[config.mk]
export PLATFORM = asap7
export DESIGN_NAME = instr_fetch
export DESIGN_NICKNAME = d
export VERILOG_FILES = /design/src/rtl/mips_pkg.sv /design/src/rtl/instr_fetch.sv
export SDC_FILE = /design/constraint.sdc
export NUM_CORES = 1
export LEC_CHECK = 0
export BUFFER_PORTS_ARGS = -buffer_cell BUFx2_ASAP7_75t_R
export CAP_MARGIN = 5
export CORE_UTILIZATION = 50
export CORNER = BC
export DETAILED_ROUTE_END_ITERATION = 10
export GPL_ROUTABILITY_DRIVEN = 0
export MAX_ROUTING_LAYER = M5
export PLACE_DENSITY_LB_ADDON = 0.12
export SLEW_MARGIN = 10
export SYNTH_ARGS = -nofsm -noshare
export SYNTH_HDL_FRONTEND = slang
export SYNTH_SLANG_ARGS = --single-unit
[constraint.sdc]
# times in ps, capacitances in fF
create_clock -name clk -period 230 [get_ports clk]
set_input_delay 34.5 -clock clk [delete_from_list [all_inputs] [get_ports clk]]
set_output_delay 34.5 -clock clk [all_outputs]
set_load 1 [all_outputs]
[src/rtl/mips_pkg.sv]
// Shared constants and types for the fetch stage.
package mips_pkg;

    localparam logic [31:0] NOP_INSTR        = 32'h0000_0000;
    localparam logic [31:0] RESET_PC_DEFAULT = 32'h0000_0000;

    // S_KILL: a request was outstanding when a redirect hit; its response must be swallowed.
    typedef enum logic [1:0] {
        S_RUN  = 2'd0,
        S_WAIT = 2'd1,
        S_KILL = 2'd2
    } fetch_state_t;

endpackage

[src/rtl/instr_fetch.sv]
// Fetch stage: owns the PC, keeps one instruction-memory request in flight and
// buffers the returned word for the IF/ID register, inserting NOPs when empty.
module instr_fetch
    import mips_pkg::*;
#(
    parameter logic [31:0] RESET_PC = RESET_PC_DEFAULT
) (
    input  logic        clk,
    input  logic        rst,
    input  logic        stall,
    input  logic        redirect_valid,
    input  logic [31:0] redirect_pc,
    output logic        imem_req,
    output logic [31:0] imem_addr,
    input  logic        imem_gnt,
    input  logic        imem_rvalid,
    input  logic [31:0] imem_rdata,
    output logic [31:0] pc4_IF,
    output logic [31:0] Instr_IF,
    output logic        valid_IF,
    output logic [1:0]  state_dbg
);

    fetch_state_t state;
    logic [31:0]  pc;
    logic [31:0]  pc_next;
    logic [31:0]  req_pc4;
    logic         f_valid;
    logic [31:0]  f_instr;
    logic [31:0]  f_pc4;
    logic         accept;
    logic         consume;

    // Handshakes: a memory transfer happens only in a cycle with imem_req && imem_gnt, and
    // imem_req may be withdrawn without a grant; one cycle later at the earliest, imem_rvalid
    // returns the word. Toward IF/ID, the presented instruction is taken in any cycle with
    // valid_IF && !stall; while stall is high it is held unchanged.
    assign imem_req  = rst && (state == S_RUN) && (!f_valid || !stall) && !redirect_valid;
    assign imem_addr = pc;
    assign accept    = imem_req && imem_gnt;
    assign consume   = f_valid && !stall;
    assign pc_next   = pc + 32'd4;

    assign pc4_IF    = f_pc4;
    assign Instr_IF  = f_valid ? f_instr : NOP_INSTR;
    assign valid_IF  = f_valid;
    assign state_dbg = state;

    always_ff @(posedge clk or negedge rst) begin
        if (!rst) begin
            pc      <= RESET_PC;
            req_pc4 <= 32'h0;
            state   <= S_RUN;
            f_valid <= 1'b0;
            f_instr <= NOP_INSTR;
            f_pc4   <= 32'h0;
        end else if (redirect_valid) begin
            // Redirect wins over stall and any response arriving this cycle.
            pc      <= redirect_pc;
            f_valid <= 1'b0;
            if (state == S_WAIT) begin
                state <= imem_rvalid ? S_RUN : S_KILL;
            end
        end else begin
            if (consume) begin
                f_valid <= 1'b0;
            end
            case (state)
                S_RUN: begin
                    if (accept) begin
                        pc      <= pc_next;
                        req_pc4 <= pc_next;
                        state   <= S_WAIT;
                    end
                end
                S_WAIT: begin
                    if (imem_rvalid) begin
                        f_instr <= imem_rdata;
                        f_pc4   <= req_pc4;
                        f_valid <= 1'b1;
                        state   <= S_RUN;
                    end
                end
                S_KILL: begin
                    if (imem_rvalid) begin
                        state <= S_RUN;
                    end
                end
                default: state <= S_RUN;
            endcase
        end
    end

endmodule

==> impl_results.md <==
- Max Slew Vio Count: 0
- Final period util: 0.989
- Final setup vio count: 0
- Power Total: 3.17 mW
- Largest net degree at the start of global routing: 121
- Clock transition at path regs: 11 ps
- Vias in the first global route: 7135
- Core Area: 184 um^2
- Synth-to-layout area growth: 37.0%
- Number of top-level pins: 170
- Skew final: 3.76 ps
- Die X: 15.7 um
- H-Tree Depth: 4
- Count of state elements after synthesis: 131
- Flop2flop setup slack: 3 ps
- Vias per cell: 6.43
- CTS tree: done
- Register area share after synthesis: 0.531
- Share of the synthesized area in the top cell type: 0.531
- Area after DPL: 116 um^2
- CTS Buf Count: 17
- # DRC: 0
- Max Cap Viol: 0
- VDD IR max: 7940 uV
- Wire per inst: 1.80 um
- Worst relative slew slack: 0.109
- Overflow after GRT: 0
- IO buf count: 169
- Post-Route WL: 2140 um
- Global-route wire length before repair: 3390 um
- Crit start category: flop
- Final hold vios: 0
- RSZ-0062 raised after global routing: true
- Critical Path AT: 272 ps
- GRT Util Overall: 0.139
- DRT antenna net count: 0
- Worst Hold Class: input port to flop
- Critical path data required time: 275 ps
- Hold wc startpoint: redirect_pc[26]
- Post-Synthesis Cells: 649
- CTS Buffer Depth: 2
- Initial DRC Count: 233
- RR Startpoint: imem_addr[6]
- Hold path depth: 3
- Post-detail-place hpwl: 1530 um
- Die Y: 15.7 um
- Worst setup EP type: flop
- Cell leakage power: 61.7 nW
- Synth area leader: DFFASRHQNx1
- Ys flop type: DFFASRHQNx1
- Initial Utilization: 0.509
- Vias: 7618
- R2R depth: 7
- CP Max Fanout: 6
- Status: finished clean
- Worst r2r dst: imem_addr[28]
- PwrDens: 24700 nW/um^2
- Final worst path period need: 227 ps
- CTS root buf: BUFx4
- Share of cells above drive strength 1: 0.386
- Top post-synthesis cells by area: DFFASRHQNx1, AO21x1, NOR2x1, INVx1, OA21x2
- Rows: 50
- Synth warn: 1
- Slew @ Worst Pin: 285 ps
- Syn Area/Cell: 0.144 um^2
- DIE AREA: 246 um^2
- Fmax: 4.40 GHz
- Synthesized area: 93.6 um^2
- Yosys cell types: 29
- CTS Sinks: 131
- DRT Pass-1 Iters: 6
- Ant diodes: 0
- Post-synthesis async set-or-reset flop share: 1.00
- Critical setup path kind: flop to flop
- Worst Hold Path EP: imem_addr[26]
- Clk Latency, worst-skew pair: 61 ps
- Design area: 128 um^2
- NumNets Final: 1145
[cell families after synthesis]
logic type | count (synthesis) | synth area share
simple gates | 194 | 0.188
compound gates | 179 | 0.192
buf+inv | 138 | 0.0784
flops | 131 | 0.531
xor+xnor | 6 | 0.0103
other cells | 1 | 0.000467
[how the worst max path moves through the flow]
stage	startpoint	to	slack, ps	cells past startpoint
global route	valid_IF	Instr_IF[14]	-1	3
detailed placement	imem_addr[6]	imem_addr[25]	3	7
global placement	imem_addr[6]	imem_addr[13]	7	7
floorplan	imem_addr[2]	imem_addr[31]	-13	7
CTS	valid_IF	Instr_IF[16]	2	3
finish	imem_addr[6]	imem_addr[28]	3	7
[metal layers]
metal	track usage	wire length, um	part of all wire	vias up
M1	-	-	-	2849
M2	0.240	763	0.36	4144
M3	0.216	1050	0.49	510
M4	0.0298	212	0.099	115
M5	0.0390	108	0.051	0
M6	-	0	0	0
M7	-	0	0	-
[stage by stage]
step / instances / TNS, ps / util / hold WS [ps] / setup slack, ps
finish: 1184 / 0 / 0.698 / 3.94 / 2.51
global route: 1184 / -2.02 / 0.698 / 0.346 / -1.01
CTS: 1179 / 0 / 0.696 / 0.316 / 1.53
detailed placement: 1050 / 0 / 0.629 / 39.4 / 2.80
global placement: 1050 / 0 / 0.629 / 39.4 / 6.59
floorplan: 779 / -70.3 / - / 17.6 / -13.2
[cell type report]
class,count,area [um^2]
Clock inverter,3,0.233
Sequential cell,131,49.7
Tap cell,100,2.92
Inverter,97,4.24
Tie cell,131,5.73
Clock buffer,25,4.64
Multi-Input combinational cell,379,36.6
Timing Repair Buffer,318,24.2
Fill cell,985,55.5
[cells in the mapped netlist (all sizes together), types with 2 or more instances]
master / number
NOR2: 86
AND2: 6
OR5: 5
XNOR2: 5
OA21: 40
OAI21: 4
AND3: 12
AOI21: 2
AO32: 14
AO21: 96
INV: 97
OR3: 18
AO22: 2
AND4: 2
AO221: 13
OR4: 8
OR2: 9
BUF: 41
DFFASRHQN: 131
NOR3: 2
OA211: 7
NAND2: 45
[where the power goes]
group	switching, mW	internal, mW	total (mW)	leakage, nW
sequential	0.190	1.17	1.36	15.3
clock	0.324	0.559	0.883	4.49
combinational	0.399	0.527	0.927	41.9
[critical path, stage by stage, from the launching register on]
cell,delay (ps)
DFFASRHQNx1,43
OR5x1,41
OR4x2,35
BUFx3,18
OR3x1,24
NAND2x1,10
AND3x1,22
AO221x1,17
[registers in the layout, summed over array words and instances, names as in the netlist]
signal / count
imem_addr: 32
state_dbg: 2
pc4_IF: 32
valid_IF: 1
f_instr: 32
req_pc4: 32
[cell usage in the layout, fill, tap and decap left out, types with 2 or more instances in the layout]
cell         count
AND2x2           6
AND3x1          11
AND4x1           2
AO21x1          96
AO221x1         13
AO22x1           2
AO32x1          14
AOI21x1          2
BUFx10          16
BUFx12           3
BUFx2          275
BUFx3           39
BUFx6f           6
BUFx8            2
DFFASRHQNx1    131
INVx1           97
INVx3            2
NAND2x1         45
NOR2x1          86
NOR3x1           2
OA211x2          7
OA21x2          40
OAI21x1          4
OR2x2            9
OR3x1           17
OR4x1            7
OR5x1            5
TIEHIx1        131
XNOR2x2          5
[what timing repair did]
| item | in CTS | in global routing |
|---|---|---|
| hold endpoints to repair | 76 | 3 |
| setup buffers | 0 | 2 |
| resized for setup | 2 | 2 |
| pin swaps | 0 | 3 |
| setup endpoints to repair | 21 | 23 |
| hold buffers | 101 | 3 |
(Power assumes the default switching activity.)
